### config.mk
export PLATFORM = ihp-sg13g2
export DESIGN_NAME = dds_sweep_controller
export DESIGN_NICKNAME = d
export VERILOG_FILES = /design/src/rtl/dds_pkg.sv /design/src/rtl/dds_step_unit.sv /design/src/rtl/dds_sweep_controller.sv
export SDC_FILE = /design/constraint.sdc
export NUM_CORES = 1
export LEC_CHECK = 0
export BUFFER_PORTS_ARGS = -buffer_cell sg13g2_buf_4
export CORE_UTILIZATION = 45
export CTS_BUF_LIST = sg13g2_buf_4
export DETAILED_ROUTE_END_ITERATION = 10
export PLACE_DENSITY = 0.65
export SYNTH_ARGS = -nofsm -noshare
export SYNTH_HDL_FRONTEND = slang
export SYNTH_HIERARCHICAL = 1
export SYNTH_SLANG_ARGS = --single-unit
### constraint.sdc
create_clock -name clock -period 3.37 [get_ports clock]
set_input_delay 0.674 -clock clock [delete_from_list [all_inputs] [get_ports clock]]
set_output_delay 0.674 -clock clock [all_outputs]
set_load 0.1 [all_outputs]
### src/rtl/dds_pkg.sv
// Shared definitions for the DDS sweep controller: default widths,
// sweep mode encodings and the controller state enum.
package dds_pkg;

    localparam int unsigned N_DEFAULT = 8;   // tuning words are N+1 bits
    localparam int unsigned D_DEFAULT = 16;  // dwell counter width

    localparam logic [1:0] MODE_SINGLE   = 2'd0;
    localparam logic [1:0] MODE_REPEAT   = 2'd1;
    localparam logic [1:0] MODE_TRIANGLE = 2'd2;

    typedef enum logic [1:0] {
        IDLE  = 2'd0,
        LOAD  = 2'd1,
        DWELL = 2'd2
    } state_t;

endpackage

### src/rtl/dds_step_unit.sv
// Combinational frequency stepper: next word toward the target with clamping
// on overshoot (including carry/borrow out of the word), plus end-of-sweep.
// Ports:
//   freq      current frequency word
//   step      unsigned step magnitude
//   target    word the sweep is heading to
//   up        1 = step upward, 0 = step downward
//   next_freq stepped word, clamped to target
//   at_end    current word is the target, or step is zero
module dds_step_unit #(
    parameter int unsigned W = 9
) (
    input  logic [W-1:0] freq,
    input  logic [W-1:0] step,
    input  logic [W-1:0] target,
    input  logic         up,
    output logic [W-1:0] next_freq,
    output logic         at_end
);

    logic [W:0] sum;
    logic [W:0] diff;

    always_comb begin
        sum    = {1'b0, freq} + {1'b0, step};
        diff   = {1'b0, freq} - {1'b0, step};
        at_end = (freq == target) || (step == '0);
        if (up) begin
            // sum[W] is the carry out of the word
            if (sum[W] || (sum[W-1:0] > target)) next_freq = target;
            else                                 next_freq = sum[W-1:0];
        end else begin
            // diff[W] is the borrow
            if (diff[W] || (diff[W-1:0] < target)) next_freq = target;
            else                                   next_freq = diff[W-1:0];
        end
    end

endmodule

### src/rtl/dds_sweep_controller.sv
// Frequency sweep sequencer for a DDS phase accumulator. Steps the frequency
// word from start to stop, holding each value cfg_dwell+1 cycles, in single,
// repeat or triangle mode, pulsing phase_load at each sweep start.
// Ports:
//   clock, reset         clock, asynchronous active-high reset
//   cfg_valid/cfg_ready  configuration handshake (ready only in IDLE)
//   cfg_*                sweep configuration captured into shadow registers
//   start, abort         begin sweep (IDLE only) / return to IDLE
//   freq_out, phase_out  tuning words to the accumulator
//   phase_load           one-cycle accumulator re-seed pulse
//   busy, done           sweeping / single sweep completed pulse
module dds_sweep_controller
    import dds_pkg::*;
#(
    parameter int unsigned N = N_DEFAULT,
    parameter int unsigned D = D_DEFAULT
) (
    input  logic         clock,
    input  logic         reset,
    input  logic         cfg_valid,
    output logic         cfg_ready,
    input  logic [N:0]   cfg_start_freq,
    input  logic [N:0]   cfg_stop_freq,
    input  logic [N:0]   cfg_step,
    input  logic [D-1:0] cfg_dwell,
    input  logic [N:0]   cfg_phase,
    input  logic [1:0]   cfg_mode,
    input  logic         start,
    input  logic         abort,
    output logic [N:0]   freq_out,
    output logic [N:0]   phase_out,
    output logic         phase_load,
    output logic         busy,
    output logic         done
);

    localparam int unsigned W = N + 1;

    state_t         state, state_next;
    logic [W-1:0]   sh_start, sh_stop, sh_step, sh_phase;
    logic [D-1:0]   sh_dwell;
    logic [1:0]     sh_mode;
    logic           cfg_loaded;
    logic           capture;

    logic [W-1:0]   eff_start, eff_stop, eff_phase;
    logic [D-1:0]   eff_dwell;

    logic [D-1:0]   cnt, cnt_next;
    logic           up, up_next;
    logic [W-1:0]   target, target_next, rev_target;
    logic [W-1:0]   freq_next, phase_next;
    logic           phase_load_next, done_next, do_load;

    logic [W-1:0]   fwd_next, rev_next;
    logic           fwd_end, rev_end;

    assign capture = cfg_valid && (state == IDLE);

    // A config offered in the same cycle as start takes effect immediately
    assign eff_start = capture ? cfg_start_freq : sh_start;
    assign eff_stop  = capture ? cfg_stop_freq  : sh_stop;
    assign eff_phase = capture ? cfg_phase      : sh_phase;
    assign eff_dwell = capture ? cfg_dwell      : sh_dwell;

    // Triangle turnaround heads back to whichever endpoint we are not at
    assign rev_target = (target == sh_stop) ? sh_start : sh_stop;

    dds_step_unit #(.W(W)) u_step_fwd (
        .freq      (freq_out),
        .step      (sh_step),
        .target    (target),
        .up        (up),
        .next_freq (fwd_next),
        .at_end    (fwd_end)
    );

    dds_step_unit #(.W(W)) u_step_rev (
        .freq      (freq_out),
        .step      (sh_step),
        .target    (rev_target),
        .up        (!up),
        .next_freq (rev_next),
        .at_end    (rev_end)
    );

    // Shadow configuration registers, written only in IDLE
    always_ff @(posedge clock or posedge reset) begin
        if (reset) begin
            sh_start   <= '0;
            sh_stop    <= '0;
            sh_step    <= '0;
            sh_phase   <= '0;
            sh_dwell   <= '0;
            sh_mode    <= MODE_SINGLE;
            cfg_loaded <= 1'b0;
        end else if (capture) begin
            sh_start   <= cfg_start_freq;
            sh_stop    <= cfg_stop_freq;
            sh_step    <= cfg_step;
            sh_phase   <= cfg_phase;
            sh_dwell   <= cfg_dwell;
            sh_mode    <= cfg_mode;
            cfg_loaded <= 1'b1;
        end
    end

    // State and registered outputs
    always_ff @(posedge clock or posedge reset) begin
        if (reset) begin
            state      <= IDLE;
            freq_out   <= '0;
            phase_out  <= '0;
            phase_load <= 1'b0;
            busy       <= 1'b0;
            done       <= 1'b0;
            cfg_ready  <= 1'b1;
            cnt        <= '0;
            up         <= 1'b1;
            target     <= '0;
        end else begin
            state      <= state_next;
            freq_out   <= freq_next;
            phase_out  <= phase_next;
            phase_load <= phase_load_next;
            busy       <= (state_next != IDLE);
            done       <= done_next;
            cfg_ready  <= (state_next == IDLE);
            cnt        <= cnt_next;
            up         <= up_next;
            target     <= target_next;
        end
    end

    // Next-state and output logic; LOAD counts as the first dwell cycle
    always_comb begin
        state_next      = state;
        freq_next       = freq_out;
        phase_next      = phase_out;
        cnt_next        = cnt;
        up_next         = up;
        target_next     = target;
        phase_load_next = 1'b0;
        done_next       = 1'b0;
        do_load         = 1'b0;

        case (state)
            IDLE: begin
                if (start && (cfg_loaded || cfg_valid)) do_load = 1'b1;
            end
            LOAD, DWELL: begin
                state_next = DWELL;
                if (cnt != '0) begin
                    cnt_next = cnt - D'(1);
                end else if (!fwd_end) begin
                    freq_next = fwd_next;
                    cnt_next  = sh_dwell;
                end else begin
                    case (sh_mode)
                        MODE_REPEAT: do_load = 1'b1;
                        MODE_TRIANGLE: begin
                            up_next     = !up;
                            target_next = rev_target;
                            freq_next   = rev_end ? freq_out : rev_next;
                            cnt_next    = sh_dwell;
                        end
                        default: begin
                            state_next = IDLE;
                            done_next  = 1'b1;
                        end
                    endcase
                end
            end
            default: state_next = IDLE;
        endcase

        if (do_load) begin
            state_next      = LOAD;
            freq_next       = eff_start;
            phase_next      = eff_phase;
            cnt_next        = eff_dwell;
            up_next         = (eff_start <= eff_stop);
            target_next     = eff_stop;
            phase_load_next = 1'b1;
        end

        // Abort wins over everything, including a same-cycle start
        if (abort) begin
            state_next      = IDLE;
            freq_next       = freq_out;
            phase_next      = phase_out;
            cnt_next        = cnt;
            up_next         = up;
            target_next     = target;
            phase_load_next = 1'b0;
            done_next       = 1'b0;
        end
    end

endmodule

==> reports/qor.yml, run 1 <==
critical_path:
  crit_type: "flop to flop"
  slowest_stage: "dfrbpq_2"
  cp_max_fo: 8
  crit_required_ns: 3.56
  critPathLaunch: "target[0]"
  ff2ff_setup_slack_ns: 0.24
  max_stage_delay_ns: 0.24
  timing.rr.start: "target[0]"
  crit_arrival_ns: 3.33
  crit_path_frequent_cell: "buf_1"
  critPathLaunchType: "flop"
  reg2regPathDepth: 28
  worstSetupEndpointType: "flop"
  reg2reg_to: "freq_out[8]"
  crit_end: "freq_out[8]"
route:
  drt-wirelength-per-cell_um: 27.55
  first_iter_violations: 661
  routed_via_density: 6.625
  route.metal3.wl_mm: 16.00
  wl_metal2_mm: 17.96
  wl_mm: 35.29
  postRouteAntennaNets: 0
  drc: 0
  via_count: 8487
  first_pass_iters: 5
  routed-wl-metal4_mm: 1.295
clock_network:
  clockBufferDepth: 2
  cts-root-buf: "buf_4"
  clk_pin_slew_ns: 0.06
  insertion_delay_ns: 0.31
  cts_tree: "built"
  cts.hold.buffers_added: 0
  cts_buffers: 17
  numClockSinks: 104
  htreeDepth: 4
hold_path:
  holdPathStages: 1
  hold_class: "flop to flop"
die:
  fp.dieH_um: 221.8
  initial_core_util_pct: 45.53
  rows: 49
  die_x_um: 221.8
  n_tap_cell: 0
  dieArea_um2: 49210
  core_area_um2: 34500
  ios: 81
logic_synthesis:
  synth_common_cells: "148 x o21ai_1, 109 x nor2_1, 104 x dfrbpq_1, 80 x mux2_1"
  synth_comb_area_leader: "simple AND/OR/NAND/NOR gates"
  synth_mux_area_share_pct: 9.242
  seq_area_frac_synth_pct: 32.44
  yosysMostFrequentCell: "o21ai_1"
  ys_ff_latch: 104
  yosysTopAreaCell: "dfrbpq_1"
  netlist_area_um2: 15710
  syn_nets: 1190
  synth_top_area_share_pct: 32.44
  avgSynthCellArea_um2: 13.89
  synth_area_leaders: "dfrbpq_1 32%, mux2_1 9.2%, o21ai_1 8.5%"
  synth_compound_area_share_pct: 18.13
  synthFlopType: "dfrbpq_1"
  synthSimpleGateAreaFrac_pct: 27.46
  yosysWarnings: 5
  synth_cells: 1131
  synthXorXnorAreaFrac_pct: 5.545
  ys_types: 34
timing:
  fmax_ghz: 0.3194
  relSlewSlack_pct: 82.09
  rsz0062_at_grt: "false"
  period_minus_slack_ns: 3.130
  drv_fanout: 1
  tightest_slew_ns: 0.4491
  worst_slack_ns: 0.2395
  whs_ns: 0.2934
  hold_viol: 0
  maxSlewViolCount: 0
  finalCritPeriodShare_pct: 92.89
  clock-skew-final_ns: 0.01169
  setup_viol: 0
  fin_setup_tns_ns: 0
job:
  maxCapViolations: 0
final_layout:
  num_antenna_cells: 0
  nNetsFinal: 1334
  drive_above_1_share_pct: 9.446
  syn2layout_area_growth_pct: 9.079
  finish.utilization_pct: 49.67
place:
  numPortBuffers: 80
  place_congestion: 0.5214
  dpl.hpwl_mm: 28.78
  post-place-ws_ns: 0.1337
global_route:
  first_global_vias: 8308
  antenna_found_initial: 0
  grt-ovfl-total: 0
  grt_max_degree: 17
  gr-usage-all-layers_pct: 9.544
  grt_pass1_wl_mm: 54.54
power:
  vdd_drop_max_mv: 18.91
  leakage_nw: 1165
  powerDensity_nw_per_um2: 379.1
run_status:
  status: "complete, but fails checks"
  violations: "max-fanout violations"
[routing by layer]
metal,part of all wire [%],track usage [%]
Metal5,0.11,0
Metal2,51,23.13
Metal3,45,15.58
Metal4,3.7,0.1970
[worst min-delay path by stage]
stage | from | end | slack [ns]
final | cfg_loaded | cfg_loaded | 0.29
after global routing | cfg_loaded | cfg_loaded | 0.31
after CTS | cfg_loaded | cfg_loaded | 0.29
after detailed placement | cfg_loaded | cfg_loaded | 0.27
after global placement | cfg_loaded | cfg_loaded | 0.27
after floorplan | cfg_loaded | cfg_loaded | 0.26
[area by class of cell]
type                       instances  area, um2
sequential                       104       5102
inverter                          52      283.0
clock buffer                      17      246.8
fill                            2079      17360
timing repair buffer             190       1970
multi-input combinational        910       9488
clock inverter                     8      43.55
[critical path, delay by kind of cell, from the launching register on]
| family | cells | cell delay, ns |
|---|---|---|
| compound gates | 10 | 0.88 |
| xor+xnor | 1 | 0.12 |
| buf+inv | 9 | 0.66 |
| flops | 1 | 0.24 |
| mux | 1 | 0.20 |
| simple gates | 7 | 0.91 |
[power breakdown]
group / internal (mW) / switching, mW / total (mW)
logic: 1.46 / 2.27 / 3.73
clock network: 0.192 / 0.286 / 0.479
registers: 2.06 / 0.228 / 2.28
[placed cells by master (no fill, tap or decap), drive strengths merged, types with 22 or more instances in the layout]
master  synthesis  final
nand3          47     47
xnor2          31     31
a21oi          79     79
nand2          78     78
nor2          114    114
and2           27     27
dfrbpq        104    104
xor2           29     29
inv            52     60
mux2           80     80
nor3           37     37
o21ai         148    148
or2            32     32
nand2b         57     57
nor2b          22     22
a221oi         25     25
buf            65    207
[flip-flops by register name, summed over array words and instances (netlist names), 2 cells and up]
name       cells
target         9
sh_step        9
sh_mode        2
phase_out      9
sh_phase       9
state          2
freq_out       9
sh_dwell      16
sh_start       9
cnt           16
sh_stop        9
[timing repair]
action / in CTS / in global routing
setup buffers: 0 / 10
endpoints found under the setup margin: 0 / 8
gates resized for setup: 0 / 8
[cells by family (layout without fill, tap and decap cells)]
family / count (synthesis) / in the layout
simple gates: 482 / 482
compound gates: 288 / 288
buf+inv: 117 / 267
flops: 104 / 104
mux: 80 / 80
xor+xnor: 60 / 60
[stage by stage]
step / power, mW / cell area [um2] / instances
2_1_floorplan: 5.107 / 15710 / 1131
3_3_place_gp: 5.864 / 16750 / 1246
3_5_place_dp: 5.907 / 16750 / 1246
4_1_cts: 6.390 / 17040 / 1271
5_1_grt: 6.946 / 17130 / 1281
6_report: 6.495 / 17130 / 1281
Power figures use the tool's default switching activity.
==> run 2, diff against run 1 <==
==> constraint.sdc (replaced) <==
create_clock -name clock -period 3.1 [get_ports clock]
set_input_delay 0.62 -clock clock [delete_from_list [all_inputs] [get_ports clock]]
set_output_delay 0.62 -clock clock [all_outputs]
set_load 0.1 [all_outputs]
==> reports/qor.yml, run 2 (synthesis gave the netlist of run 1 again) <==
timing:
  maxSlewViolCount: 0  # unchanged
  finalCritPeriodShare_pct: 97.58  # +4.7 points
  setup_viol: 0  # unchanged
  relSlewSlack_pct: 81.13  # -0.96 points
  rsz0062_at_grt: "true"
  clock-skew-final_ns: 0.02104  # +0.009349 ns
  tightest_slew_ns: 0.4732  # +0.02407 ns
  fin_setup_tns_ns: 0  # unchanged
  drv_fanout: 1  # unchanged
  hold_viol: 0  # unchanged
  whs_ns: 0.3031  # +0.009665 ns
  fmax_ghz: 0.3306  # +3.5%
  period_minus_slack_ns: 3.025  # -0.1054 ns
global_route:
  grt_max_degree: 17  # unchanged
  gr-usage-all-layers_pct: 9.384  # -0.16 points
  grt-ovfl-total: 0  # unchanged
  antenna_found_initial: 0  # unchanged
  first_global_vias: 8281  # -0.32%
  grt_pass1_wl_mm: 53.96  # -1.1%
power:
  leakage_nw: 1162  # -0.26%
  pwr-share-clk_pct: 7.5  # about the same
  p_seq_share_pct: 35.1  # about the same
  comb_power_share_pct: 57.4  # about the same
  switching_share_pct: 42.21  # -0.67 points
  powerDensity_nw_per_um2: 406.8  # +7.3%
  p_int_mw: 4.078  # +9.9%
  vdd_drop_max_mv: 10.21  # -46%
  p_switching_mw: 2.979  # +7.0%
final_layout:
  fill_cells: 2034  # -2.2%
  layout_commonest_cell: "o21ai_1"
  stdcell_area_um2: 17350  # +1.3%
  drive_above_1_share_pct: 10.69  # +1.2 points
  syn2layout_area_growth_pct: 10.47
  sequential_cell_area_um2: 5106  # about the same
  finish.utilization_pct: 50.30  # +0.63 points
  layout_common_cells: "148 x o21ai_1, 114 x buf_1, 109 x nor2_1"
  num_antenna_cells: 0  # unchanged
  multiInputGateArea_um2: 9531  # +0.46%
  reg.largest.list: "cnt x16, sh_dwell x16"
  nNetsFinal: 1353  # +1.4%
clock_network:
  htreeDepth: 4  # unchanged
  cts.hold.buffers_added: 0  # unchanged
  insertion_delay_ns: 0.32  # about the same
  cts_tree: "built"
  cts_buffers: 17  # unchanged
  clk_pin_slew_ns: 0.06  # about the same
  numClockSinks: 104  # unchanged
  cts-root-buf: "buf_4"
  clockBufferDepth: 2  # unchanged
route:
  via_count: 8533  # +0.54%
  postRouteAntennaNets: 0  # unchanged
  wl_mm: 34.86  # -1.2%
  first_iter_violations: 515  # -22%
  routed_via_density: 6.564  # -0.93%
  drc: 0  # unchanged
  first_pass_iters: 5  # unchanged
  drt-wirelength-per-cell_um: 26.82  # -2.7%
die:
  n_tap_cell: 0  # unchanged
  fp.dieH_um: 221.8  # unchanged
  core_area_um2: 34500  # unchanged
  dieArea_um2: 49210  # unchanged
  initial_core_util_pct: 45.53  # unchanged
  die_x_um: 221.8  # unchanged
  rows: 49  # unchanged
  ios: 81  # unchanged
place:
  numPortBuffers: 80  # unchanged
  place_congestion: 0.5159  # -1.1%
  place_area_um2: 16830  # +0.49%
  dpl.hpwl_mm: 28.15  # -2.2%
critical_path:
  crit_required_ns: 3.28  # -0.28 ns
  critPathLaunchType: "flop"
  crit_type: "flop to flop"
  worstSetupEndpointType: "flop"
  crit_arrival_ns: 3.20  # -0.13 ns
  cp_max_fo: 5  # -3
hold_path:
  hold_class: "flop to flop"
run_status:
  violations: "max-fanout violations"
  status: "complete, but fails checks"
job:
  maxCapViolations: 0  # unchanged
run 2: cell types whose count changed in the layout (fill, tap and decap cells not counted), moves of 2 or more:
cell      change
a21oi_1       -3
a21oi_2       +3
buf_1        +10
buf_2         +6
buf_4         +3
dfrbpq_1      -2
dfrbpq_2      +2
nor3_1        -2
nor3_2        +2
run 2: power by group through the flow:
stage          sequential (mW)  clock, mW  combinational (mW)
2_1_floorplan             2.78          0                2.77
3_3_place_gp              2.50          0                3.83
3_5_place_dp              2.50          0                3.87
4_1_cts                   2.48      0.542                3.89
5_1_grt                   2.52      0.591                4.46
6_report                  2.48      0.531                4.05
run 2: worst max-delay path, cell delays in order (launching register included):
cell	delay, ns
dfrbpq_2	0.21
xor2_1	0.11
nor4_2	0.16
nand4_1	0.11
buf_2	0.12
mux2_2	0.18
o21ai_1	0.10
o21ai_1	0.08
nor3_1	0.12
a21o_1	0.12
a21oi_1	0.08
or4_1	0.24
a22oi_1	0.11
nand4_1	0.12
buf_2	0.12
o21ai_1	0.07
nand3_1	0.14
or2_2	0.20
buf_1	0.09
o21ai_1	0.08
nand2b_1	0.09
o21ai_1	0.05
nand2_1	0.05
o21ai_1	0.05
a21oi_1	0.08
run 2: final cells by class:
cell class	instances	share of cell area [%]
Clock buffer	17	1.422
Clock inverter	8	0.2510
Inverter	52	1.631
Multi-Input combinational cell	910	54.93
Sequential cell	104	29.43
Timing Repair Buffer	209	12.34
run 2: path summary, 6_finish.rpt:
check | end | start | slack, ns | cells after the start
setup / recovery | freq_out[2] | sh_stop[0] | 0.07 | 24
hold / removal | cfg_loaded | cfg_loaded | 0.30 | 1
setup reg to reg | freq_out[2] | sh_stop[0] | 0.07 | 24
hold reg to reg | cfg_loaded | cfg_loaded | 0.30 | 1
max in group asynchronous | cnt[14] | reset | 1.80 | 5
min in group asynchronous | cnt[1] | reset | 0.61 | 2
run 2: per-layer routing:
layer   wire (um)  part of all wire (%)  global-route usage [%]
Metal5          0                     0                       0
Metal3      16090                    46                   15.58
Metal2      17700                    51                   22.44
Metal4       1072                   3.1                  0.1522
run 2: per-stage QoR:
step | total power [mW] | cells | setup slack (ns)
after floorplan | 5.551 | 1131 | 0.1142
after global placement | 6.328 | 1256 | 0.1371
after detailed placement | 6.374 | 1256 | -0.05439
after CTS | 6.910 | 1282 | 0.01351
after global routing | 7.566 | 1300 | -0.2031
final | 7.058 | 1300 | 0.07497
run 2: timing repair:
action / 4_1_cts / 5_1_grt
gates resized for setup: 0 / 22
setup buffers: 1 / 18
pin swaps: 1 / 18
setup endpoints to repair: 8 / 8
==> run 3, diff against run 2 <==
--- a/config.mk
+++ b/config.mk
@@ -6,6 +6,7 @@
 export NUM_CORES = 1
 export LEC_CHECK = 0
 export BUFFER_PORTS_ARGS = -buffer_cell sg13g2_buf_4
+export CORE_MARGIN = 20
 export CORE_UTILIZATION = 45
 export CTS_BUF_LIST = sg13g2_buf_4
 export DETAILED_ROUTE_END_ITERATION = 10
==> reports/qor.yml, run 3 (synthesis gave the netlist of run 1 again) <==
global_route:
  grt_max_degree: 17  # unchanged
  grt_pass1_wl_mm: 54.90  # +1.7%
  first_global_vias: 8539  # +3.1%
  antenna_found_initial: 0  # unchanged
  gr-usage-all-layers_pct: 9.076  # -0.31 points
  grt-ovfl-total: 0  # unchanged
route:
  wl_mm: 35.40  # +1.5%
  routed_via_density: 6.602  # +0.59%
  drc: 0  # unchanged
  postRouteAntennaNets: 0  # unchanged
  via_count: 8570  # +0.43%
  first_pass_iters: 5  # unchanged
  drt-wirelength-per-cell_um: 27.27  # +1.7%
  first_iter_violations: 391  # -24%
timing:
  fin_setup_tns_ns: 0  # unchanged
  worst_slack_ns: 0.1353  # +0.06035 ns
  relSlewSlack_pct: 85.83  # +4.7 points
  hold_viol: 0  # unchanged
  whs_ns: 0.3030  # -0.00007100 ns
  setup_viol: 0  # unchanged
  clock-skew-final_ns: 0.01243  # -0.008611 ns
  period_minus_slack_ns: 2.965  # -0.06035 ns
  fmax_ghz: 0.3373  # +2.0%
  drv_fanout: 1  # unchanged
  finalCritPeriodShare_pct: 95.64  # -1.9 points
  maxSlewViolCount: 0  # unchanged
  tightest_slew_ns: 0.3553  # -0.1179 ns
place:
  dpl.hpwl_mm: 28.84  # +2.5%
  numPortBuffers: 80  # unchanged
  place_congestion: 0.5370  # +4.1%
  place_area_um2: 16900  # +0.42%
  post-place-ws_ns: 0.009896  # +0.06429 ns
clock_network:
  cts_tree: "built"
  cts_buffers: 17  # unchanged
  cts-root-buf: "buf_4"
  clockBufferDepth: 2  # unchanged
  insertion_delay_ns: 0.31  # about the same
  htreeDepth: 4  # unchanged
  cts.hold.buffers_added: 0  # unchanged
  clk_pin_slew_ns: 0.06  # about the same
  numClockSinks: 104  # unchanged
critical_path:
  path_buf_inv: 3  # unchanged
  slowest_stage: "dfrbpq_2"
  cp_cell_sequence: "buf_1 > buf_1 > a22oi_1 > nor2_1 > a221oi_1 > nor2_2 > a21oi_1 > xnor2_1 > nor3_1 > o21ai_1 > nand4_1 > buf_2 > o21ai_1 > nand3_1 > or2_1 > mux2_1 > nand2b_1 > o21ai_1 > nand2_1 > o21ai_1 > a21oi_1"
  cp_max_fo: 7  # +2
  critPathLaunchType: "flop"
  critPathLaunch: "sh_step[1]"
  crit_path_frequent_cell: "o21ai_1"
  max_stage_delay_ns: 0.23  # about the same
  crit_required_ns: 3.30  # +0.02 ns
  cp_top_family: "simple AND/OR/NAND/NOR gates"
  worstSetupEndpointType: "flop"
  timing.rr.start: "sh_step[1]"
  crit_type: "flop to flop"
  crit_arrival_ns: 3.16  # -0.04 ns
hold_path:
  hp-start: "cfg_loaded"
  hold_class: "flop to flop"
final_layout:
  layout_common_cells: "148 x o21ai_1, 110 x buf_1, 108 x nor2_1"
  stdcell_area_um2: 17340  # about the same
  drive_above_1_share_pct: 10.79  # +0.094 points
  layout_commonest_cell: "o21ai_1"
  nNetsFinal: 1351  # -0.15%
  syn2layout_area_growth_pct: 10.42  # about the same
  reg.largest.list: "cnt x16, sh_dwell x16"
  num_antenna_cells: 0  # unchanged
  finish.utilization_pct: 51.33  # +1.0 points
run_status:
  status: "complete, but fails checks"
  violations: "max-fanout violations"
job:
  maxCapViolations: 0  # unchanged
die:
  core_area_um2: 33790  # -2.0%
  die_x_um: 226.8  # +2.3%
  initial_core_util_pct: 46.48  # +0.95 points
  dieArea_um2: 51450  # +4.6%
  ios: 81  # unchanged
  n_tap_cell: 0  # unchanged
  rows: 48  # -2.0%
  fp.dieH_um: 226.8  # +2.3%
power:
  vdd_drop_max_mv: 8.416  # -18%
  leakage_nw: 1111  # -4.4%
  powerDensity_nw_per_um2: 409.0  # +0.54%
[run 3: worst paths after layout]
check | end | slack, ns | depth (start not counted)
max | freq_out[0] | 0.14 | 21
min | cfg_loaded | 0.30 | 1
max reg2reg | freq_out[0] | 0.14 | 21
min reg2reg | cfg_loaded | 0.30 | 1
max in group asynchronous | sh_stop[8] | 1.66 | 5
min in group asynchronous | sh_dwell[0] | 0.65 | 2
[run 3: stage by stage]
| step | cells | power (mW) |
|---|---|---|
| after CTS | 1288 | 6.972 |
| after global placement | 1263 | 6.403 |
| after floorplan | 1131 | 5.551 |
| after detailed placement | 1263 | 6.440 |
| after global routing | 1298 | 7.564 |
| final | 1298 | 7.093 |
[run 3: worst reg2reg max path, stage delays in order (launching register included)]
cell	delay, ns
dfrbpq_2	0.23
buf_1	0.12
buf_1	0.15
a22oi_1	0.13
nor2_1	0.11
a221oi_1	0.23
nor2_2	0.13
a21oi_1	0.22
xnor2_1	0.23
nor3_1	0.10
o21ai_1	0.11
nand4_1	0.11
buf_2	0.12
o21ai_1	0.06
nand3_1	0.13
or2_1	0.21
mux2_1	0.15
nand2b_1	0.08
o21ai_1	0.05
nand2_1	0.07
o21ai_1	0.05
a21oi_1	0.07
[run 3: per-layer routing]
| layer | up-vias | routed length (um) | GRT usage [%] | part of all wire [%] |
|---|---|---|---|---|
| Metal1 | 4355 | - | - | - |
| Metal2 | 3992 | 17460 | 21.26 | 49 |
| Metal3 | 221 | 16630 | 15.49 | 47 |
| Metal5 | - | 13 | 0 | 0.037 |
| Metal4 | 2 | 1291 | 0.1538 | 3.6 |
[run 3: what timing repair did]
| item | 4_1_cts | 5_1_grt |
|---|---|---|
| setup endpoints to repair | 5 | 8 |
| gates resized for setup | 0 | 18 |
| setup buffers | 0 | 10 |
| pin swaps | 1 | 13 |
[run 3: layout make-up]
type,count,area (um2)
inverters,52,283.0
flip-flops and latches,104,5108
multi-input cells,910,9518
repair buffers,207,2145
clock buffers,17,246.8
clock inverters,8,43.55
fillers,2001,16450
[run 3: power breakdown]
part | switching (mW) | internal, mW
Clock | 0.316 | 0.209
Combinational | 2.44 | 1.64
Sequential | 0.247 | 2.24
